This design was run with modified .lib files in place of the original ASAP7 PDK's. Gate delays, capacitances and power were changed (see the excerpt below), so these are not the results of the original ASAP7. The PDK's .lef, .gds and wire RC files are unchanged.

==> config.mk <==
export PLATFORM = asap7
export DESIGN_NAME = jtexterm_obj_scan
export DESIGN_NICKNAME = d
export VERILOG_FILES = /design/src/rtl/jtexterm_obj_scan.sv
export SDC_FILE = /design/constraint.sdc
export NUM_CORES = 1
export LEC_CHECK = 0
export BUFFER_PORTS_ARGS = -buffer_cell BUFx2_ASAP7_75t_R
export CAP_MARGIN = 20
export CORE_MARGIN = 1
export CORE_UTILIZATION = 33
export CORNER = TC
export DETAILED_ROUTE_END_ITERATION = 12
export PLACE_DENSITY_LB_ADDON = 0.08
export SYNTH_ARGS = -nofsm -noshare
export SYNTH_HDL_FRONTEND = slang
export SYNTH_SLANG_ARGS = --single-unit
export TC_NLDM_LIB_FILES = /design/modified/asap7sc7p5t_AO_RVT_TT_nldm_211120.lib /design/modified/asap7sc7p5t_INVBUF_RVT_TT_nldm_220122.lib /design/modified/asap7sc7p5t_OA_RVT_TT_nldm_211120.lib /design/modified/asap7sc7p5t_SIMPLE_RVT_TT_nldm_211120.lib /design/modified/asap7sc7p5t_SEQ_RVT_TT_nldm_220123.lib
==> constraint.sdc <==
# times in ps, capacitances in fF
create_clock -name clk -period 450 [get_ports clk]
set_input_delay 90 -clock clk [delete_from_list [all_inputs] [get_ports clk]]
set_output_delay 90 -clock clk [all_outputs]
set_load 5 [all_outputs]
==> src/rtl/jtexterm_obj_scan.sv <==
// Per-line object scanner/drawer: walks the object table in VRAM, fetches 16x16 4bpp rows
// from ROM and writes opaque pixels into the line buffer. Optional macro: JTEXTERM_OBJ_ENDMARK_EN.
module jtexterm_obj_scan #(
  parameter logic [12:0] OBJ_BASE = 13'h1800,
  parameter int          OBJ_MAX  = 64
) (
  input  logic        clk,
  input  logic        rst,
  input  logic        hs,
  input  logic [8:0]  vdump,
  output logic [12:0] scan_addr,
  input  logic [7:0]  scan_dout,
  output logic        rom_cs,
  output logic [19:0] rom_addr,
  input  logic [31:0] rom_data,
  input  logic        rom_ok,
  output logic [8:0]  line_addr,
  output logic [8:0]  line_din,
  output logic        line_we,
  output logic        busy
);

  typedef enum logic [3:0] {
    IDLE, RD0, RD1, RD2, RD3, CHECK, FETCH, DRAW, NEXT
  } state_t;

  state_t      state, state_next;
  logic        hs_l;
  logic        hs_edge;
  logic [7:0]  n;
  logic [7:0]  obj_y, code_lo, attr, x_lo;
  logic [3:0]  ysub;
  logic        half;
  logic        fetch_first;
  logic [2:0]  p;
  logic [31:0] rom_word;

  logic        hflip;
  logic [3:0]  pal;
  logic [8:0]  obj_x;
  logic [9:0]  code;
  logic [8:0]  ydiff;
  logic        hit;
  logic        last_obj;
  logic        end_mark;
  logic [2:0]  nib_sel;
  logic [3:0]  pix;

  assign hs_edge  = hs & ~hs_l;
  assign hflip    = attr[3];
  assign pal      = attr[7:4];
  assign obj_x    = {attr[2], x_lo};
  assign code     = {attr[1:0], code_lo};
  assign ydiff    = vdump + 9'd1 - {1'b0, obj_y};
  assign hit      = (ydiff[8:4] == 5'd0);
  assign last_obj = (({1'b0, n} + 9'd1) == 9'(OBJ_MAX));
  // ~p is 7-p for a 3-bit index: leftmost pixel lives in the top nibble
  assign nib_sel  = hflip ? p : ~p;
  assign pix      = 4'(rom_word >> {nib_sel, 2'b00});
  assign busy     = (state != IDLE);

`ifdef JTEXTERM_OBJ_ENDMARK_EN
  assign end_mark = (obj_y == 8'hFF);
`else
  assign end_mark = 1'b0;
`endif

  always_ff @(posedge clk or posedge rst) begin
    if (rst) state <= IDLE;
    else     state <= state_next;
  end

  always_comb begin
    state_next = state;
    scan_addr  = 13'd0;
    rom_cs     = 1'b0;
    rom_addr   = 20'd0;
    line_addr  = 9'd0;
    line_din   = 9'd0;
    line_we    = 1'b0;
    case (state)
      IDLE: ;
      RD0: begin
        scan_addr  = OBJ_BASE + {3'd0, n, 2'd0};
        state_next = RD1;
      end
      RD1: begin
        scan_addr  = OBJ_BASE + {3'd0, n, 2'd1};
        state_next = RD2;
      end
      RD2: begin
        scan_addr  = OBJ_BASE + {3'd0, n, 2'd2};
        state_next = RD3;
      end
      RD3: begin
        scan_addr  = OBJ_BASE + {3'd0, n, 2'd3};
        state_next = CHECK;
      end
      CHECK: begin
        if (end_mark) state_next = IDLE;
        else if (hit) state_next = FETCH;
        else          state_next = NEXT;
      end
      FETCH: begin
        rom_cs   = 1'b1;
        rom_addr = {5'd0, code, ysub, half ^ hflip};
        // rom_ok may still be high from the previous address on the first cycle
        if (!fetch_first && rom_ok) state_next = DRAW;
      end
      DRAW: begin
        line_addr = obj_x + {5'd0, half, p};
        line_din  = {1'b0, pal, pix};
        line_we   = (pix != 4'd0);
        if (p == 3'd7) state_next = half ? NEXT : FETCH;
      end
      NEXT: begin
        state_next = last_obj ? IDLE : RD0;
      end
      default: state_next = IDLE;
    endcase
    // a new sync always wins, cutting off any write or fetch in flight
    if (hs_edge) begin
      state_next = RD0;
      rom_cs     = 1'b0;
      line_we    = 1'b0;
    end
  end

  always_ff @(posedge clk or posedge rst) begin
    if (rst) begin
      hs_l        <= 1'b0;
      n           <= 8'd0;
      obj_y       <= 8'd0;
      code_lo     <= 8'd0;
      attr        <= 8'd0;
      x_lo        <= 8'd0;
      ysub        <= 4'd0;
      half        <= 1'b0;
      fetch_first <= 1'b0;
      p           <= 3'd0;
      rom_word    <= 32'd0;
    end else begin
      hs_l        <= hs;
      fetch_first <= (state != FETCH);
      p           <= (state == DRAW) ? p + 3'd1 : 3'd0;
      case (state)
        RD1:   obj_y   <= scan_dout;
        RD2:   code_lo <= scan_dout;
        RD3:   attr    <= scan_dout;
        CHECK: begin
          x_lo <= scan_dout;
          ysub <= ydiff[3:0];
          half <= 1'b0;
        end
        FETCH: if (!fetch_first && rom_ok) rom_word <= rom_data;
        DRAW:  if (p == 3'd7) half <= 1'b1;
        NEXT:  n <= last_obj ? 8'd0 : n + 8'd1;
        default: ;
      endcase
      if (hs_edge || (state == CHECK && end_mark)) n <= 8'd0;
    end
  end

endmodule

==> asap7_excerpts/config.mk <==
# Some lines of asap7/config.mk
# A value set with ?= is a default, which the design's own settings replace.
export DONT_USE_CELLS          = *x1p*_ASAP7* *xp*_ASAP7*
export DONT_USE_CELLS          += SDF* ICG*
export PLACE_DENSITY ?= 0.60
export MIN_ROUTING_LAYER       ?= M2
export MIN_CLK_ROUTING_LAYER   ?= M4
export MAX_ROUTING_LAYER       ?= M7
==> asap7_excerpts/tech.lef <==
# Some lines of asap7/lef/asap7_tech_1x_201209.lef
LAYER M1
  TYPE ROUTING ;
  DIRECTION VERTICAL ;
  PITCH 0.036 ;
  WIDTH 0.018 ;
END M1
LAYER M2
  TYPE ROUTING ;
  DIRECTION HORIZONTAL ;
  WIDTH 0.018 ;
  PITCH 0.045 0.036 ;
END M2
LAYER M3
  TYPE ROUTING ;
  DIRECTION VERTICAL ;
  PITCH 0.036 ;
  WIDTH 0.018 ;
END M3
LAYER M4
  TYPE ROUTING ;
  DIRECTION HORIZONTAL ;
  PITCH 0.048 ;
  WIDTH 0.024 ;
END M4
LAYER M5
  TYPE ROUTING ;
  DIRECTION VERTICAL ;
  PITCH 0.048 ;
  WIDTH 0.024 ;
END M5
LAYER M6
  TYPE ROUTING ;
  DIRECTION HORIZONTAL ;
  PITCH 0.064 ;
  WIDTH 0.032 ;
END M6
LAYER M7
  TYPE ROUTING ;
  DIRECTION VERTICAL ;
  PITCH 0.064 ;
  WIDTH 0.032 ;
  TYPE ROUTING ;
  DIRECTION VERTICAL ;
END M7
# Some lines of asap7/lef/asap7sc7p5t_28_R_1x_220121a.lef
SITE asap7sc7p5t
  CLASS CORE ;
  SIZE 0.054 BY 0.270 ;
END asap7sc7p5t
==> asap7_excerpts/setRC.tcl <==
# Some lines of asap7/setRC.tcl
# Resistance in kohm and capacitance in fF, per um of wire. Final timing uses extracted values instead.
set_layer_rc -layer M2 -resistance 4.62311E-02 -capacitance 1.84542E-01
set_layer_rc -layer M3 -resistance 3.63251E-02 -capacitance 1.53955E-01
set_layer_rc -layer M4 -resistance 2.03083E-02 -capacitance 1.89434E-01
set_layer_rc -layer M5 -resistance 1.93005E-02 -capacitance 1.71593E-01
set_layer_rc -layer M6 -resistance 1.18619E-02 -capacitance 1.76146E-01
set_layer_rc -layer M7 -resistance 1.25311E-02 -capacitance 1.47030E-01
set_wire_rc -signal -resistance 3.23151E-02 -capacitance 1.73323E-01
set_wire_rc -clock -resistance 5.13971E-02 -capacitance 1.44549E-01
==> asap7_excerpts/modified/cells.lib <==
/* Modified .lib (not the original ASAP7 values) */
/* Excerpt of the modified library that the flow read. Cells: for some kinds of gate, the type with
   the most instances after synthesis (run 1). It also covers part of the worst setup path after
   layout (run 1). Some of that path's arcs have their delay table, with only the index points near
   the path's slews and loads. Where several tables fit an arc's edges, the slowest sets its delay;
   tables that set no delay on this path are left out. Further tables are examples, with their first
   few index points only. Units and nominal conditions, the same in each file, are given once. Other
   cells, attributes and tables are omitted. */
/* /design/modified/asap7sc7p5t_AO_RVT_TT_nldm_211120.lib (modified) */
library (asap7sc7p5t_AO_RVT_TT_nldm_211120) {
  delay_model : table_lookup;
  capacitive_load_unit (1,ff);
  leakage_power_unit : "1pW";
  time_unit : "1ps";
  voltage_unit : "1V";
  nom_voltage : 0.7;
  lu_table_template (delay_template_7x7_x1) {
    variable_1 : input_net_transition;
    variable_2 : total_output_net_capacitance;
  }
  cell (AO21x1_ASAP7_75t_R) {
    area : 0.08748;
    leakage_power () {
      value : 166.226;
    }
    pin (Y) {
      direction : output;
      function : "(A1 * A2) + (B)";
      max_capacitance : 46.08;
      timing () {
        related_pin : "A1";
        timing_sense : positive_unate;
        timing_type : combinational;
        cell_rise (delay_template_7x7_x1) {
          index_1 ("5, 10");
          index_2 ("0.72, 1.44, 2.88");
          values ( \
            "20.5308, 24.5604, 31.8827", \
            "21.895, 25.9227, 33.2383" \
          );
        }
      }
    }
    pin (A1) {
      direction : input;
      capacitance : 0.539344;
    }
    pin (A2) {
      direction : input;
      capacitance : 0.552919;
    }
    pin (B) {
      direction : input;
      capacitance : 0.553615;
    }
  }
}
/* /design/modified/asap7sc7p5t_INVBUF_RVT_TT_nldm_220122.lib (modified) */
library (asap7sc7p5t_INVBUF_RVT_TT_nldm_211120) {
  lu_table_template (delay_template_7x7_x1) {
    variable_1 : input_net_transition;
    variable_2 : total_output_net_capacitance;
  }
  cell (BUFx2_ASAP7_75t_R) {
    area : 0.0729;
    leakage_power () {
      value : 115.962;
    }
    pin (Y) {
      direction : output;
      function : "A";
      max_capacitance : 92.16;
    }
    pin (A) {
      direction : input;
      capacitance : 0.448794;
    }
  }
  cell (BUFx6f_ASAP7_75t_R) {
    area : 0.1458;
    pin (Y) {
      direction : output;
      function : "A";
      max_capacitance : 184.32;
      timing () {
        related_pin : "A";
        timing_sense : positive_unate;
        timing_type : combinational;
        cell_rise (delay_template_7x7_x1) {
          index_1 ("5, 10, 20");
          index_2 ("2.88, 5.76");
          values ( \
            "13.9545, 16.2549", \
            "15.5989, 17.8946", \
            "18.7392, 21.0256" \
          );
        }
      }
    }
    pin (A) {
      direction : input;
      capacitance : 1.01041;
    }
  }
  cell (INVx1_ASAP7_75t_R) {
    area : 0.04374;
    leakage_power () {
      value : 38.8807;
    }
    pin (Y) {
      direction : output;
      function : "!A";
      max_capacitance : 46.08;
      timing () {
        related_pin : "A";
        timing_sense : negative_unate;
        timing_type : combinational;
        cell_rise (delay_template_7x7_x1) {
          index_1 ("20, 40, 80");
          index_2 ("1.44, 2.88");
          values ( \
            "19.8492, 27.514", \
            "26.9082, 36.7069", \
            "36.5603, 50.3629" \
          );
        }
      }
    }
    pin (A) {
      direction : input;
      capacitance : 0.613729;
    }
  }
}
/* /design/modified/asap7sc7p5t_OA_RVT_TT_nldm_211120.lib (modified) */
library (asap7sc7p5t_OA_RVT_TT_nldm_211120) {
  lu_table_template (delay_template_7x7_x1) {
    variable_1 : input_net_transition;
    variable_2 : total_output_net_capacitance;
  }
  power_lut_template (power_template_7x7_x1) {
    variable_1 : input_transition_time;
    variable_2 : total_output_net_capacitance;
  }
  cell (OA21x2_ASAP7_75t_R) {
    area : 0.10206;
    leakage_power () {
      value : 275.624;
    }
    pin (Y) {
      direction : output;
      function : "(A1 * B) + (A2 * B)";
      max_capacitance : 92.16;
      timing () {
        related_pin : "A1";
        timing_sense : positive_unate;
        timing_type : combinational;
        cell_rise (delay_template_7x7_x1) {
          index_1 ("5, 10");
          index_2 ("1.44, 2.88");
          values ( \
            "32.3937, 38.0576", \
            "34.7295, 40.3894" \
          );
        }
      }
      internal_power () {
        related_pin : "B";
        when : "(!A1 * A2)";
        rise_power (power_template_7x7_x1) {
          index_1 ("5, 10");
          index_2 ("1.44, 2.88, 5.76");
          values ( \
            "0.250583, 0.262692, 0.274978", \
            "0.245241, 0.256985, 0.269585" \
          );
        }
      }
    }
    pin (A1) {
      direction : input;
      capacitance : 0.582418;
    }
    pin (A2) {
      direction : input;
      capacitance : 0.614136;
    }
    pin (B) {
      direction : input;
      capacitance : 0.601287;
    }
  }
}
/* /design/modified/asap7sc7p5t_SIMPLE_RVT_TT_nldm_211120.lib (modified) */
library (asap7sc7p5t_SIMPLE_RVT_TT_nldm_211120) {
  lu_table_template (delay_template_7x7_x1) {
    variable_1 : input_net_transition;
    variable_2 : total_output_net_capacitance;
  }
  power_lut_template (power_template_7x7_x1) {
    variable_1 : input_transition_time;
    variable_2 : total_output_net_capacitance;
  }
  cell (AND2x2_ASAP7_75t_R) {
    area : 0.08748;
    leakage_power () {
      value : 203.709;
    }
    pin (Y) {
      direction : output;
      function : "(A * B)";
      max_capacitance : 92.16;
    }
    pin (A) {
      direction : input;
      capacitance : 0.410827;
    }
    pin (B) {
      direction : input;
      capacitance : 0.447374;
    }
  }
  cell (AND2x4_ASAP7_75t_R) {
    area : 0.1458;
    pin (Y) {
      direction : output;
      function : "(A * B)";
      max_capacitance : 184.32;
      timing () {
        related_pin : "B";
        timing_sense : positive_unate;
        timing_type : combinational;
        cell_rise (delay_template_7x7_x1) {
          index_1 ("5, 10, 20");
          index_2 ("2.88, 5.76");
          values ( \
            "28.2002, 33.625", \
            "30.4701, 35.8762", \
            "35.2994, 40.6918" \
          );
        }
      }
    }
    pin (A) {
      direction : input;
      capacitance : 0.869397;
    }
    pin (B) {
      direction : input;
      capacitance : 0.838454;
    }
  }
  cell (FAx1_ASAP7_75t_R) {
    area : 0.20412;
    leakage_power () {
      value : 288.577;
    }
    pin (CON) {
      direction : output;
      function : "(!A * !B) + (!A * !CI) + (!B * !CI)";
      max_capacitance : 46.08;
      timing () {
        related_pin : "CI";
        timing_sense : negative_unate;
        timing_type : combinational;
        when : "(!A * B)";
        cell_rise (delay_template_7x7_x1) {
          index_1 ("10, 20, 40");
          index_2 ("1.44, 2.88");
          values ( \
            "25.36, 36.5619", \
            "28.4031, 39.5897", \
            "34.8722, 46.0641" \
          );
        }
      }
    }
    pin (SN) {
      direction : output;
      function : "(A * B * !CI) + (A * !B * CI) + (!A * B * CI) + (!A * !B * !CI)";
      max_capacitance : 46.08;
    }
    pin (A) {
      direction : input;
      capacitance : 1.80869;
    }
    pin (B) {
      direction : input;
      capacitance : 1.97674;
    }
    pin (CI) {
      direction : input;
      capacitance : 1.47952;
    }
  }
  cell (NAND2x1_ASAP7_75t_R) {
    area : 0.08748;
    leakage_power () {
      value : 139.59;
    }
    pin (Y) {
      direction : output;
      function : "(!A) + (!B)";
      max_capacitance : 46.08;
      timing () {
        related_pin : "A";
        timing_sense : negative_unate;
        timing_type : combinational;
        cell_rise (delay_template_7x7_x1) {
          index_1 ("5, 10, 20");
          index_2 ("0.72, 1.44");
          values ( \
            "14.0091, 18.0108", \
            "16.3249, 20.4579", \
            "21.2634, 25.3186" \
          );
        }
      }
      internal_power () {
        related_pin : "B";
        rise_power (power_template_7x7_x1) {
          index_1 ("5, 10, 20");
          index_2 ("0.72, 1.44");
          values ( \
            "0.300537, 0.312492", \
            "0.288714, 0.298081", \
            "0.277018, 0.284144" \
          );
        }
      }
    }
    pin (A) {
      direction : input;
      capacitance : 0.732735;
    }
    pin (B) {
      direction : input;
      capacitance : 0.732845;
    }
  }
  cell (NOR2x1_ASAP7_75t_R) {
    area : 0.08748;
    leakage_power () {
      value : 86.9866;
    }
    pin (Y) {
      direction : output;
      function : "(!A * !B)";
      max_capacitance : 46.08;
      timing () {
        related_pin : "A";
        timing_sense : negative_unate;
        timing_type : combinational;
        cell_rise (delay_template_7x7_x1) {
          index_1 ("5, 10");
          index_2 ("0.72, 1.44");
          values ( \
            "10.5406, 13.727", \
            "12.2483, 15.4599" \
          );
        }
      }
    }
    pin (A) {
      direction : input;
      capacitance : 0.720979;
    }
    pin (B) {
      direction : input;
      capacitance : 0.73237;
    }
  }
  cell (OR3x1_ASAP7_75t_R) {
    area : 0.08748;
    leakage_power () {
      value : 108.665;
    }
    pin (Y) {
      direction : output;
      function : "(A) + (B) + (C)";
      max_capacitance : 46.08;
      timing () {
        related_pin : "A";
        timing_sense : positive_unate;
        timing_type : combinational;
        cell_fall (delay_template_7x7_x1) {
          index_1 ("20, 40");
          index_2 ("0.72, 1.44, 2.88");
          values ( \
            "38.5527, 43.2158, 50.9037", \
            "45.6665, 50.4351, 58.2061" \
          );
        }
      }
    }
    pin (A) {
      direction : input;
      capacitance : 0.63883;
    }
    pin (B) {
      direction : input;
      capacitance : 0.597307;
    }
    pin (C) {
      direction : input;
      capacitance : 0.597616;
    }
  }
  cell (TIEHIx1_ASAP7_75t_R) {
    area : 0.04374;
    leakage_power () {
      value : 1.42047;
    }
    pin (H) {
      direction : output;
      function : "1";
    }
  }
  cell (XOR2x2_ASAP7_75t_R) {
    area : 0.16038;
    leakage_power () {
      value : 181.864;
    }
    pin (Y) {
      direction : output;
      function : "(A * !B) + (!A * B)";
      max_capacitance : 92.16;
      timing () {
        related_pin : "B";
        timing_sense : negative_unate;
        timing_type : combinational;
        when : "A";
        cell_rise (delay_template_7x7_x1) {
          index_1 ("20, 40");
          index_2 ("1.44, 2.88");
          values ( \
            "42.2681, 46.513", \
            "48.8496, 53.1682" \
          );
        }
      }
    }
    pin (A) {
      direction : input;
      capacitance : 0.727461;
    }
    pin (B) {
      direction : input;
      capacitance : 0.767904;
    }
  }
}
/* /design/modified/asap7sc7p5t_SEQ_RVT_TT_nldm_220123.lib (modified) */
library (asap7sc7p5t_SEQ_RVT_TT_nldm_220123) {
  lu_table_template (delay_template_7x7) {
    variable_1 : input_net_transition;
    variable_2 : total_output_net_capacitance;
  }
  power_lut_template (passive_power_template_7x1) {
    variable_1 : input_transition_time;
  }
  cell (DFFASRHQNx1_ASAP7_75t_R) {
    area : 0.37908;
    leakage_power () {
      value : 473.23;
    }
    pin (QN) {
      direction : output;
      function : "IQN";
      max_capacitance : 46.08;
      timing () {
        related_pin : "CLK";
        timing_sense : non_unate;
        timing_type : rising_edge;
        cell_fall (delay_template_7x7) {
          index_1 ("20, 40");
          index_2 ("0.72, 1.44");
          values ( \
            "76.8962, 84.7106", \
            "84.4779, 92.3017" \
          );
        }
      }
    }
    pin (CLK) {
      direction : input;
      capacitance : 0.472157;
      internal_power () {
        when : "(!D * !RESETN * !SETN * !QN)";
        rise_power (passive_power_template_7x1) {
          index_1 ("5, 10");
          values ( \
            "0.296386, 0.29316" \
          );
        }
      }
    }
    pin (D) {
      direction : input;
      capacitance : 0.572913;
    }
    pin (RESETN) {
      direction : input;
      capacitance : 0.754586;
    }
    pin (SETN) {
      direction : input;
      capacitance : 1.10104;
    }
    ff (IQN,IQNN) {
      clear : "!SETN";
      clocked_on : "CLK";
      next_state : "!D";
      preset : "!RESETN";
    }
  }
}
The following results are with the modified .lib, not the original.
# After elaboration in Yosys (flattened, before gate mapping)
# Cells that the tools add are included.
# word_totals
register_bits	86
out_inout_bits	54
wordCells	75
in_bits	53
# classes
eq_ne	15
shifts	1
reduce_logical	11
bitwise_logic	4
mux	22
add_sub_neg	10
# op_table
operator	n
$add 12x11->13 const A	4
$pmux 13 s4	1
$pmux 4 s9	1
$mux 8	4
$shr 32x5->4	1
$mux 4	5
$eq 4x3->1 const B	4
$mux 15	1
$add 8x1->9 const B	1
$add 9x1->9 const B	1
$add 9x4->9	1
$eq 9x7->1 const B	1
$mux 9	1
$sub 9x8->9	1
$add 8x1->8 const B	1
$eq 4x2->1 const B	2
$reduce_bool 4->1	2
$mux 1	6
$mux 3	2
$ne 3x3->1 const B	2
$logic_not 5->1	1
$eq 4x1->1 const B	1
$eq 4x4->1 const B	1
$logic_not 4->1	1
14 further kinds	17

# Logic depth before layout (Yosys ltp)
# Gate-level depths: netlist (run 1).
# depth
ltp_word	6
mapped_depth	12
depth_no_buf	11

# Worst setup path before layout (run 1)
# No wires, ideal clock.
# synth_timing
path_type	register to register
from	reg obj_y[1]
to	reg state[3]
path_stages_with_launch	12
n_path_buf	1
setup_ps	37.8
required_time_ps	412.2
period_less_slack_ps	524.2
arrival_time_ps	486.4
path_slack_ps	-74.2
cell_sequence	DFFASRHQNx1 -> XNOR2x2 -> AND3x1 -> BUFx2 -> FAx1 -> INVx1 -> OA221x2 -> OAI21x1 -> AOI21x1 -> OAI22x1 -> OR3x1 -> AND4x2
# synth_between
elab_chain_len	5
# synth_rtl
item	line_no	source
from (decl)	31	logic [7:0] obj_y, code_lo, attr, x_lo;
from (signal assigned)	147	RD1: obj_y <= scan_dout;
$sub 9x8->9	54	assign ydiff = vdump + 9'd1 - {1'b0, obj_y};
$logic_not 5->1	55	assign hit = (ydiff[8:4] == 5'd0);
$mux 4	101	else if (hit) state_next = FETCH;
$pmux 4 s9	81	case (state)
$mux 4	122	if (hs_edge) begin
to (signal assigned)	70	else state <= state_next;
to (decl)	27	state_t state, state_next;
# Every way passes these cells.
# A chain may end at the register's enable or synchronous reset.

# Final worst setup path (run 1)
# layout_timing
from	reg x_lo[0]
to	out line_addr[8]
# layout_between
elab_chain_len	2
# layout_rtl
item	line_no	source
from (decl)	31	
from (signal assigned)	151	x_lo <= scan_dout;
$add 9x4->9	111	line_addr = obj_x + {5'd0, half, p};
$mux 9	81	
to (decl)	17	output logic [8:0] line_addr,
# Every way passes these cells.

# Cells and area after synthesis (run 1), for the excerpt's cell types
# synth_cell_usage
cell	n	area_um2
NAND2x1	95	8.311
DFFASRHQNx1	86	32.601
OA21x2	78	7.961
NOR2x1	37	3.237
BUFx2	37	2.697
AND2x2	30	2.624
INVx1	28	1.225
OR3x1	23	2.012
XOR2x2	18	2.887
AO21x1	12	1.050
FAx1	4	0.816
TIEHIx1	1	0.044
other types (19)	87	10.221
total	536	75.685

# Cell delays on the worst setup path of the routed design (run 1)
# With extracted wires. A load is pins plus wire; the timer also models wire resistance, so a delay can differ from the table's value at that load.
# layout_path_start
path_type	register to output
launch_clk_at_ps	59.8
# layout_path_arcs
cell	arc	edge_in_out	input_wire_delay_ps	input_slew_ps	fanout	load_cap_fF	cell_delay_ps
DFFASRHQNx1	CLK to QN	rise to fall	0.0	25.4	2	1.19	84.0
OR2x2	B to Y	fall to fall	0.1	33.7	1	1.62	41.4
FAx1	CI to CON	fall to rise	0.1	16.0	1	1.95	31.1
FAx1	A to CON	rise to fall	0.1	55.7	1	0.81	25.3
INVx1	A to Y	fall to rise	0.1	29.3	1	1.51	23.5
FAx1	CI to CON	rise to fall	0.1	27.2	2	1.64	26.1
OR3x1	A to Y	fall to fall	0.2	37.1	3	1.99	52.3
OR3x1	A to Y	fall to fall	0.2	28.4	2	1.41	46.0
XOR2x2	B to Y	fall to rise	0.1	22.7	1	0.92	41.6
AND2x4	B to Y	rise to rise	0.1	12.0	1	1.14	28.2
BUFx6f	A to Y	rise to rise	0.1	11.9	1	5.11	17.7
# layout_path_end
arrival_time_ps	478.6
required_time_ps	360.0
path_slack_ps	-118.6

The following results are with the modified .lib, not the original.
==> results of run 1 <==
cell type report:
| type | instances | area [µm²] |
|---|---|---|
| repair buffers | 160 | 13.3 |
| multi-input cells | 382 | 39.9 |
| clock inverters | 5 | 0.423 |
| well taps | 110 | 3.21 |
| tie cells | 93 | 4.07 |
| flip-flops and latches | 86 | 32.6 |
| fillers | 1201 | 128 |
| inverters | 28 | 1.27 |
| clock buffers | 10 | 1.06 |
cell usage in the layout (no fill, tap or decap), drive strengths merged:
cell,instances
AND5,1
OR3,23
XNOR2,13
OR4,3
XOR2,18
MAJ,2
AOI21,6
OA21,78
OA211,12
BUF,170
OA221,1
TIELO,7
INV,33
AO21,12
AND2,30
AND4,5
AOI211,3
AND3,16
AO31,1
AO22,2
TIEHI,86
NAND2,95
DFFASRHQN,86
NOR2,37
OAI21,6
FA,4
OR2,12
OAI22,1
OA22,1
how the worst max path moves through the flow:
stage                  start           end  slack [ps]  depth (start not counted)
floorplan           obj_y[1]      state[3]         -65                         11
global placement    vdump[1]      state[3]         -75                         11
detailed placement  vdump[1]      state[3]         -83                         11
CTS                     p[0]  line_addr[8]        -132                         10
global route         x_lo[0]  line_addr[8]        -141                         10
finish               x_lo[0]  line_addr[8]        -119                         10
cell families (layout without fill, tap and decap cells):
family	count (synthesis)	in the layout	share of synthesized area, %
flip-flops	86	86	43.1
XOR/XNOR	31	31	6.57
adder cells (fa/ha/maj)	6	6	1.43
AO/OA/AOI/OAI	123	123	17.6
AND/OR/NAND/NOR	222	222	25.9
buffers and inverters	66	203	5.30
other	2	93	0.116
metrics by stage:
stage          std cells  hold slack, ps  setup TNS, ps  worst slack (ps)  cell area, µm²
2_1_floorplan        627            76.1           -332             -64.5            79.9
3_3_place_gp         847            86.0           -393             -74.7            91.9
3_5_place_dp         847            87.6           -436             -83.5            91.9
4_1_cts              871            22.7           -977              -132            95.4
5_1_grt              874            20.1          -1142              -141            95.8
6_report             874            26.0           -896              -119            95.8
power by group through the flow:
stage               combinational, mW  clock, mW  sequential (mW)
global route                    0.889      0.165            0.384
floorplan                       0.653          0            0.386
CTS                             0.854      0.159            0.379
finish                          0.856      0.155            0.379
detailed placement              0.814          0            0.387
global placement                0.810          0            0.387
cell usage after synthesis:
master and count:
DFFASRHQNx1 86, XNOR2x2 13, AND2x2 30, NOR2x1 37, OR3x1 23, MAJx2 2, TIELOx1 1, AND4x1 4
XOR2x2 18, AND5x1 1, INVx1 28, OA22x2 1, NAND2x1 95, AO22x1 2, OA21x2 78, AND3x1 16
OAI22x1 1, AOI211x1 3, AO31x2 1, FAx1 4, BUFx3 1, AND4x2 1, OR4x1 3, OR2x2 12
AO21x1 12, OAI21x1 6, TIEHIx1 1, OA211x2 12, BUFx2 37, AOI21x1 6, OA221x2 1
layer usage:
metal,up-vias,wire [µm],global-route usage [%]
M6,0,0,0
M1,2094,-,-
M7,-,0,0
M4,75,101,2.15
M3,241,782,13.2
M5,0,68,2.31
M2,3113,715,16.4
worst register-to-register path: cells and delay by family, from the launching register on:
| kind | cells | stage delay [ps] |
|---|---|---|
| AND/OR/NAND/NOR | 2 | 89 |
| XOR/XNOR | 1 | 47 |
| flip-flops | 1 | 85 |
| AO/OA/AOI/OAI | 5 | 181 |
| buffers and inverters | 2 | 49 |
| adder cells (fa/ha/maj) | 1 | 22 |
timing repair:
item                                    4_1_cts  5_1_grt
resized for setup                            30        4
pin swaps                                    28       17
endpoints found under the setup margin       30       23
setup buffers                                 9        3
gates cloned                                  0        0
registers in the layout (all words and copies together) (netlist names):
name	flops
attr	8
code_lo	8
fetch_first	1
half	1
hs_l	1
n	8
obj_y	8
p	3
rom_word	32
state	4
x_lo	8
ysub	4
==> summary.log, run 1 <==
[cells_and_area] nets 817
[power_and_ir_drop] sequential share of power 27.3%
[power_and_ir_drop] reported net switching power 433 µW
[worst_setup_path] crit path cell chain OR2x2 > FAx1 > FAx1 > INVx1 > FAx1 > OR3x1 > OR3x1 > XOR2x2 > AND2x4 > BUFx6f
[clocking] # clock sinks 86
[logic_synthesis] share of the synthesized area in the top cell type 43.1%
[worst_setup_path] Top cell by count, worst path FAx1
[worst_setup_path] startpoint type of the worst setup path register
[logic_synthesis] cell type with the largest total area after synthesis DFFASRHQNx1
[placed_design] post-detail-place hpwl 1260 µm
[clocking] H-tree level count 3
[sta] final setup violation count 14
[logic_synthesis] Yosys cell types 31
[placed_design] last weighted congestion value of the routability-driven placer 0.549
[power_and_ir_drop] net switching fraction of the power 31.2%
[floorplan] I/O pin count 107
[sta] slack of the critical path -119 ps
[logic_synthesis] Synthesis Warnings 1
[sta] Max Freq 1760 MHz
[power_and_ir_drop] PD cells 14500 nW/µm²
[power_and_ir_drop] leak pwr 99.6 nW
[min_path] Hold Path Class in2reg
[detailed_routing] ANT nets after route 0
[logic_synthesis] cell count after synthesis 536
[floorplan] die height 17.1 µm
[floorplan] CORE AREA 224 µm²
[power_and_ir_drop] Int Power 956 µW
[sta] pin slew with the least headroom to its limit 137 ps
[clocking] later-pin clock latency in the skew report 61 ps
[placed_design] Buffers on Ports 99
[clocking] CTS Buffer Depth 2
[detailed_routing] 1st-iter DRT viols 78
[clocking] CTS clk-pin slew, worst paths 26 ps
[worst_setup_path] slowest stage delay, CP 84 ps
[logic_synthesis] flip-flop and latch count after synthesis 86
[cells_and_area] layout cell share with drive strength beyond 1 46.6%
[clocking] cts hold-fix bufs 0
[sta] minimum clock period after layout 569 ps
[outcome] result of the run finished with violations
[logic_synthesis] share of the yosys chip area belonging to registers 43.1%
[logic_synthesis] netlist area before placement 75.7 µm²
[clocking] number of buffers created by CTS 9
[sta] final setup skew 4.26 ps
[clocking] CTS tree done
[sta] unrepaired setup endpoints after global routing yes
[worst_setup_path] CP required 360 ps
[worst_setup_path] capture point of the worst reg-to-reg path state[2]
[worst_setup_path] Crit Path Category reg2out
[cells_and_area] Area growth syn-to-layout 26.6%
[min_path] number of cells traversed by the worst hold path 1
[power_and_ir_drop] Clk network pwr share 11.1%
[min_path] Hold Startpoint hs
[detailed_routing] DRC violation count after routing 0
[worst_setup_path] start of the worst register-to-register path obj_y[1]
[floorplan] Die W 17.1 µm
[min_path] end point of the most critical hold path hs_l
[grt] maximum number of pins on one net before global-route repair 57
[worst_setup_path] category of the worst setup path capture point primary output
[detailed_routing] Vias per Instance 6.32
[detailed_routing] wire length after detailed routing 1670 µm
[power_and_ir_drop] Worst IR Drop VDD 3.15 mV
[grt] total congestion overflow 0
[sta] Final period util 126%
[sta] hold violation count in the final report 0
[sta] slew margin rel. 57.3%
[worst_setup_path] number of buffers and inverters on the critical path 2
[detailed_routing] average wire per cell in the routed design 1.91 µm
[logic_synthesis] Mapped Avg Cell Area 0.141 µm²
[worst_setup_path] logic depth of the worst register-to-register path 11
[power_and_ir_drop] Total Power Consumption 1.39 mW
[outcome] violated checks setup timing
[detailed_routing] vias 5523
[clocking] CTS root buffer BUFx4
[floorplan] die area 294 µm²
[floorplan] Starting Density 33.8%
[worst_setup_path] worst-case register-to-register setup slack -46 ps
[detailed_routing] total iterations of the first detailed-routing run 3
[grt] Global Route Usage Sum 6.93%
[power_and_ir_drop] logic gate share of total power 61.6%
[cells_and_area] antenna diode instance count 0
[grt] global-route wire length before repair 2630 µm
[worst_setup_path] Critical Path AT 479 ps
[cells_and_area] Core Util, Final 42.8%
[worst_setup_path] Crit-path slowest cell DFFASRHQNx1
[logic_synthesis] top area cells in the synthesized netlist DFFASRHQNx1 (43%), NAND2x1 (11%), OA21x2 (11%)
[sta] Max Transition Viols Final 0
[worst_setup_path] crit path max fanout 3
[flow_run] # Max-Cap Violations 0
[floorplan] row count 55
[worst_setup_path] crit-path leading delay family simple AND/OR/NAND/NOR gates
[grt] number of global-route vias before repair 5171
Power figures use the tool's default switching activity.
==> inputs of run 2 (changes only) <==
--- a/config.mk
+++ b/config.mk
@@ -5,12 +5,12 @@
 export SDC_FILE = /design/constraint.sdc
 export NUM_CORES = 1
 export LEC_CHECK = 0
-export BUFFER_PORTS_ARGS = -buffer_cell BUFx2_ASAP7_75t_R
 export CAP_MARGIN = 20
 export CORE_MARGIN = 1
 export CORE_UTILIZATION = 33
 export CORNER = TC
 export DETAILED_ROUTE_END_ITERATION = 12
+export DONT_BUFFER_PORTS = 1
 export PLACE_DENSITY_LB_ADDON = 0.08
 export SYNTH_ARGS = -nofsm -noshare
 export SYNTH_HDL_FRONTEND = slang
The following results are with the modified .lib, not the original.
==> run 2 against run 1 <==
Against the previous run:
- the run still ends with setup timing unresolved
- die area is the same
- global-route usage shrank 0.058 points
- sequential cell count is the same
- combinational power shrank 2%
- critical path type unchanged
==> summary.log, run 2 (synthesized netlist as in run 1, its figures left out) <==
[power_and_ir_drop] Clk network pwr share 12.4% [+1.3 points]
[sta] slack of the critical path -112 ps [+6.19 ps]
[power_and_ir_drop] net switching fraction of the power 31.0% [-0.21 points]
[cells_and_area] layout cell share with drive strength beyond 1 41.2% [-5.4 points]
[detailed_routing] DRC violation count after routing 0 [unchanged]
[clocking] number of buffers created by CTS 9 [unchanged]
[cells_and_area] number of flip-flops under the largest register name 32 [unchanged]
[worst_setup_path] Crit-path slowest cell DFFASRHQNx1
[placed_design] post-detail-place hpwl 1260 µm [about the same]
[worst_setup_path] slowest stage delay, CP 85 ps [about the same]
[placed_design] Buffers on Ports 0 [-100%]
[power_and_ir_drop] logic gate share of total power 60.2% [-1.4 points]
[sta] final setup skew 4.59 ps [+0.330 ps]
[power_and_ir_drop] reported net switching power 430 µW [-0.71%]
[outcome] violated checks setup timing
[power_and_ir_drop] Worst IR Drop VDD 4.04 mV [+28%]
[detailed_routing] Vias per Instance 6.52 [+3.2%]
[worst_setup_path] startpoint type of the worst setup path register
[power_and_ir_drop] sequential share of power 27.4% [about the same]
[worst_setup_path] Top cell by count, worst path FAx1
[detailed_routing] ANT nets after route 0 [unchanged]
[floorplan] Starting Density 33.8% [unchanged]
[grt] M3 demand-to-capacity share in global routing 12.7% [-0.49 points]
[floorplan] CORE AREA 224 µm² [unchanged]
[min_path] Hold Path Class in2async
[detailed_routing] average wire per cell in the routed design 2.07 µm [+8.2%]
[detailed_routing] vias 5255 [-4.9%]
[clocking] H-tree level count 3 [unchanged]
[sta] slew margin rel. 55.1% [-2.2 points]
[cells_and_area] antenna diode instance count 0 [unchanged]
[sta] unrepaired setup endpoints after global routing yes
[cells_and_area] nets 748 [-8.4%]
[sta] hold violation count in the final report 0 [unchanged]
[worst_setup_path] crit path cell chain OR2x2 > FAx1 > FAx1 > INVx1 > FAx1 > OR3x1 > OR3x1 > XOR2x2 > AND2x4
[cells_and_area] Area growth syn-to-layout 21.3%
[sta] Final period util 125% [-1.4 points]
[power_and_ir_drop] PD cells 15100 nW/µm² [+4.3%]
[grt] global-route wire length before repair 2600 µm [-1.3%]
[grt] maximum number of pins on one net before global-route repair 42 [-26%]
[floorplan] die area 294 µm² [unchanged]
[clocking] CTS root buffer BUFx4
[grt] total congestion overflow 0 [unchanged]
[cells_and_area] most frequent cells in the layout NAND2x1 (93), DFFASRHQNx1 (86), TIEHIx1 (86)
[worst_setup_path] category of the worst setup path capture point primary output
[cells_and_area] most frequent standard cell in the layout excluding fill and tap cells NAND2x1
[worst_setup_path] crit path max fanout 3 [unchanged]
[sta] final setup violation count 14 [unchanged]
[sta] Max Transition Viols Final 0 [unchanged]
[cells_and_area] largest reg by FF count rom_word
[detailed_routing] total routed wire length on the M2 layer 680 µm [-4.9%]
[sta] pin slew with the least headroom to its limit 144 ps [+7.03 ps]
[sta] Max Freq 1780 MHz [+1.1%]
[clocking] CTS Buffer Depth 2 [unchanged]
[detailed_routing] wire length on M3 761 µm [-2.7%]
[worst_setup_path] start of the worst register-to-register path obj_y[1]
[detailed_routing] wire length after detailed routing 1670 µm [-0.18%]
[power_and_ir_drop] Total Power Consumption 1.39 mW [about the same]
[detailed_routing] routed wire length on M4 146 µm [+45%]
[worst_setup_path] Critical Path AT 472 ps [-6 ps]
[detailed_routing] 1st-iter DRT viols 110 [+41%]
[flow_run] # Max-Cap Violations 0 [unchanged]
[sta] minimum clock period after layout 562 ps [-6.19 ps]
[floorplan] die height 17.1 µm [unchanged]
[worst_setup_path] crit path launch p[0]
[detailed_routing] total iterations of the first detailed-routing run 4 [+1]
[clocking] CTS clk-pin slew, worst paths 29 ps [+3 ps]
[worst_setup_path] Crit Path Category reg2out
[placed_design] last weighted congestion value of the routability-driven placer 0.545 [-0.80%]
[power_and_ir_drop] leak pwr 97.1 nW [-2.5%]
[grt] M2 track utilization from global routing 15.8% [-0.59 points]
[grt] Global Route Usage Sum 6.87% [-0.058 points]
[cells_and_area] fill cell count 1174 [-2.2%]
[clocking] # clock sinks 86 [unchanged]
[floorplan] I/O pin count 107 [unchanged]
[clocking] later-pin clock latency in the skew report 61 ps [about the same]
[worst_setup_path] worst-case register-to-register setup slack -45 ps [about the same]
[outcome] result of the run finished with violations
[grt] routing layer with the top usage in global route M2
[worst_setup_path] Critical Path Sink line_addr[8]
[worst_setup_path] logic depth of the worst register-to-register path 11 [unchanged]
[power_and_ir_drop] Int Power 959 µW [+0.28%]
[grt] M4 routing resource usage after global routing 2.98% [+0.83 points]
[grt] number of global-route vias before repair 4975 [-3.8%]
[floorplan] Die W 17.1 µm [unchanged]
[floorplan] row count 55 [unchanged]
[sta] Final Hold Slack 19.5 ps [-6.45 ps]
[worst_setup_path] CP required 360 ps [about the same]
[clocking] CTS tree done
[worst_setup_path] capture point of the worst reg-to-reg path state[2]
[cells_and_area] Core Util, Final 41.0% [-1.8 points]
run 2: cell types whose count changed in the layout (fill, tap and decap cells not counted), sizes merged:
| cell | change |
|---|---|
| BUF | -69 |
| CKINVDC | +1 |
run 2: metal layers:
| layer | up-vias | part of all wire [%] |
|---|---|---|
| M7 | - | 0 |
| M2 | 2979 | 41 |
| M4 | 78 | 8.8 |
| M1 | 1957 | - |
| M6 | 0 | 0 |
| M5 | 0 | 4.6 |
| M3 | 241 | 46 |
run 2: area by class of cell:
cell class              instances  area (µm²)  share of cell area [%]
multi-input cells             382        40.0                    43.6
flip-flops and latches         86        32.6                    35.5
repair buffers                 91        8.70                    9.48
tie cells                      93        4.07                    4.43
well taps                     110        3.21                    3.49
inverters                      28        1.27                    1.38
clock buffers                  10        1.24                    1.35
clock inverters                 6       0.714                   0.778
run 2: repair_timing:
action	4_1_cts	5_1_grt
setup endpoints to repair	26	21
setup buffers	7	7
hold buffers	0	1
pin swaps	17	15
endpoints found under the hold margin	0	1
resized for setup	11	3
run 2: stage by stage:
stage          worst slack (ps)  cells  cell area, µm²  TNS, ps
6_report                   -112    806            91.8     -860
5_1_grt                    -130    806            91.8    -1098
4_1_cts                    -119    798            91.0     -908
3_5_place_dp              -57.3    775            87.5     -306
3_3_place_gp              -51.7    775            87.5     -272
2_1_floorplan             -64.5    627            79.9     -332
run 2: how the worst min path moves through the flow:
stage                       to  slack [ps]  depth (start not counted)
floorplan                 hs_l          76                          0
global placement          hs_l          77                          0
global route              hs_l          17                          1
detailed placement        hs_l          77                          0
CTS                       hs_l           2                          0
finish              code_lo[7]          20                          1
run 2: worst max-delay path: cells and delay by family (launching register included):
family,cells,cell delay (ps)
XOR/XNOR,1,41
adder cells (fa/ha/maj),3,82
buffers and inverters,1,25
flip-flops,1,85
AND/OR/NAND/NOR,4,178
run 2: power groups by stage:
stage          sequential [mW]  combinational, mW  clock, mW
6_report                 0.381              0.836      0.173
5_1_grt                  0.385              0.867      0.183
4_1_cts                  0.380              0.830      0.177
3_5_place_dp             0.387              0.797          0
3_3_place_gp             0.387              0.793          0
2_1_floorplan            0.386              0.653          0
==> inputs of run 3 (changes only) <==
--- a/config.mk
+++ b/config.mk
@@ -12,6 +12,7 @@
 export DETAILED_ROUTE_END_ITERATION = 12
 export DONT_BUFFER_PORTS = 1
 export PLACE_DENSITY_LB_ADDON = 0.08
+export SETUP_SLACK_MARGIN = 20.0
 export SYNTH_ARGS = -nofsm -noshare
 export SYNTH_HDL_FRONTEND = slang
 export SYNTH_SLANG_ARGS = --single-unit
The following results are with the modified .lib, not the original.
==> run 3 against run 2 <==
Against the previous run:
- largest cell class unchanged
- total power is 1.2% higher
- combinational power is 2.6% higher
- critical path depth is the same
- largest power group unchanged
- first-iteration DRC count is 30% lower
- hold slack got worse by 4.9 ps
- count of clock-buffer cells in the layout rose by 2
- register-to-register slack lost 2 ps
- wire length up 1.8%
- the flow still finishes with violations (setup timing)
==> summary.log, run 3 (synthesized netlist as in run 1, its figures left out) <==
[floorplan] row count 55 [unchanged]
[cells_and_area] antenna diode instance count 0 [unchanged]
[sta] Final Hold Slack 14.6 ps [-4.91 ps]
[worst_setup_path] Crit Path Category reg2out
[power_and_ir_drop] Int Power 972 µW [+1.4%]
[clocking] H-tree level count 3 [unchanged]
[cells_and_area] layout cell share with drive strength beyond 1 42.9% [+1.6 points]
[cells_and_area] most frequent cells in the layout NAND2x1 (93), DFFASRHQNx1 (86), TIEHIx1 (86)
[floorplan] Die W 17.1 µm [unchanged]
[sta] Max Transition Viols Final 0 [unchanged]
[floorplan] Starting Density 33.8% [unchanged]
[worst_setup_path] CP required 360 ps [about the same]
[placed_design] worst slack at placement -63.6 ps [-6.26 ps]
[sta] aggregate negative setup slack -914 ps [-54.1 ps]
[detailed_routing] ANT nets after route 0 [unchanged]
[placed_design] post-detail-place hpwl 1240 µm [-1.8%]
[power_and_ir_drop] Worst IR Drop VDD 3.73 mV [-7.7%]
[detailed_routing] DRC violation count after routing 0 [unchanged]
[power_and_ir_drop] net switching fraction of the power 30.9% [-0.12 points]
[worst_setup_path] crit path max fanout 4 [+1]
[placed_design] Buffers on Ports 0 [unchanged]
[sta] Max Freq 1750 MHz [-1.4%]
[grt] Global Route Usage Sum 6.99% [+0.12 points]
[cells_and_area] number of flip-flops under the largest register name 32 [unchanged]
[cells_and_area] fill cell count 1202 [+2.4%]
[grt] global-route wire length before repair 2630 µm [+1.3%]
[cells_and_area] Area growth syn-to-layout 22.4%
[sta] Final period util 127% [+1.8 points]
[outcome] result of the run finished with violations
[placed_design] last weighted congestion value of the routability-driven placer 0.528 [-3.2%]
[grt] total congestion overflow 0 [unchanged]
[worst_setup_path] start of the worst register-to-register path obj_y[1]
[detailed_routing] average wire per cell in the routed design 2.09 µm [+1.0%]
[sta] slew margin rel. 30.7% [-24 points]
[sta] final setup skew 4.28 ps [-0.312 ps]
[floorplan] die height 17.1 µm [unchanged]
[sta] final setup violation count 14 [unchanged]
[sta] hold violation count in the final report 0 [unchanged]
[cells_and_area] Core Util, Final 41.4% [+0.35 points]
[clocking] CTS clk-pin slew, worst paths 27 ps [-2 ps]
[power_and_ir_drop] sequential share of power 27.0% [-0.4 points]
[grt] maximum number of pins on one net before global-route repair 87 [+110%]
[detailed_routing] vias 5246 [-0.17%]
[worst_setup_path] capture point of the worst reg-to-reg path state[3]
[detailed_routing] 1st-iter DRT viols 77 [-30%]
[clocking] later-pin clock latency in the skew report 61 ps [about the same]
[cells_and_area] largest reg by FF count rom_word
[power_and_ir_drop] logic gate share of total power 61.0% [+0.8 points]
[clocking] # clock sinks 86 [unchanged]
[power_and_ir_drop] PD cells 15200 nW/µm² [+0.36%]
[clocking] CTS root buffer BUFx4
[sta] unrepaired setup endpoints after global routing yes
[grt] number of global-route vias before repair 4877 [-2.0%]
[flow_run] # Max-Cap Violations 0 [unchanged]
[clocking] CTS Buffer Depth 2 [unchanged]
[detailed_routing] wire length after detailed routing 1700 µm [+1.8%]
[clocking] CTS tree done
[worst_setup_path] category of the worst setup path capture point primary output
[floorplan] die area 294 µm² [unchanged]
[clocking] number of buffers created by CTS 9 [unchanged]
[cells_and_area] nets 754 [+0.80%]
[floorplan] I/O pin count 107 [unchanged]
[placed_design] instance count after placement with tap cells included 767 [-1.0%]
[cells_and_area] final cell count without fillers 812 [+0.74%]
[power_and_ir_drop] leak pwr 98.6 nW [+1.5%]
[outcome] violated checks setup timing
[detailed_routing] total iterations of the first detailed-routing run 4 [unchanged]
[power_and_ir_drop] reported net switching power 434 µW [+0.84%]
[sta] slack of the critical path -120 ps [-7.95 ps]
[sta] minimum clock period after layout 570 ps [+7.95 ps]
[cells_and_area] most frequent standard cell in the layout excluding fill and tap cells NAND2x1
[floorplan] CORE AREA 224 µm² [unchanged]
[sta] pin slew with the least headroom to its limit 222 ps [+78.1 ps]
[power_and_ir_drop] Clk network pwr share 12.0% [-0.4 points]
[worst_setup_path] worst-case register-to-register setup slack -47 ps [-2 ps]
[worst_setup_path] logic depth of the worst register-to-register path 10 [-1]
[worst_setup_path] startpoint type of the worst setup path register
[worst_setup_path] Critical Path AT 480 ps [+8 ps]
[min_path] Hold Path Class in2async
[detailed_routing] Vias per Instance 6.46 [-0.91%]
==> run 3: cell count changes in the layout (fill, tap and decap cells not counted), moves of 2 or more <==
cell    previous run  this run
AND3x2             0         2
NOR2x1            34        29
AND3x1            13        10
NOR2x2             3         8
BUFx3             77        83
==> run 3: worst max path at each step <==
| stage | startpoint | endpoint | slack (ps) |
|---|---|---|---|
| after detailed placement | vdump[1] | state[3] | -64 |
| after floorplan | obj_y[1] | state[3] | -65 |
| after CTS | x_lo[0] | line_addr[8] | -125 |
| after global routing | x_lo[0] | line_addr[8] | -139 |
| final | x_lo[0] | line_addr[8] | -120 |
| after global placement | vdump[1] | state[3] | -57 |
==> run 3: stage by stage <==
stage,power [mW],instance area [µm²]
after floorplan,1.04,80.1
after CTS,1.38,90.8
after detailed placement,1.17,86.8
final,1.41,92.6
after global routing,1.46,92.6
after global placement,1.17,86.8
==> run 3: per-layer routing <==
layer | share of wire [%] | track usage, % | vias up | wire length (µm)
M4 | 8.1 | 2.78 | 74 | 138
M5 | 3.8 | 2.24 | 0 | 64
M1 | - | - | 1968 | -
M7 | 0 | 0 | - | 0
M6 | 0 | 0 | 0 | 0
M3 | 46 | 13.1 | 249 | 788
M2 | 41 | 16.3 | 2955 | 703
==> run 3: critical path, stage by stage, from the launching register on <==
cell         delay [ps]
DFFASRHQNx1          87
OR2x2                42
FAx1                 30
FAx1                 24
INVx1                25
FAx1                 27
OR3x1                57
OR3x1                50
XOR2x2               42
AND2x4               36
==> run 3: final cells by class <==
cell class	count	area, µm²	share of cell area (%)
repair buffers	96	9.08	9.81
clock buffers	12	1.31	1.42
flip-flops and latches	86	32.6	35.2
tie cells	93	4.07	4.39
inverters	28	1.28	1.39
multi-input cells	383	40.7	43.9
clock inverters	4	0.365	0.394
well taps	110	3.21	3.46
==> run 3: power by group through the flow <==
stage,clock network (mW),logic [mW],registers (mW)
2_1_floorplan,0,0.656,0.386
3_3_place_gp,0,0.784,0.386
3_5_place_dp,0,0.787,0.387
4_1_cts,0.172,0.826,0.380
5_1_grt,0.179,0.892,0.384
6_report,0.169,0.858,0.380
==> run 3: repair_timing <==
| item | CTS | global route |
|---|---|---|
| setup buffers | 12 | 14 |
| cloned | 1 | 1 |
| pin swaps | 18 | 12 |
| gates resized for setup | 17 | 10 |
| endpoints found under the setup margin | 42 | 43 |
| hold endpoints to repair | 0 | 1 |
| hold buffers | 0 | 1 |
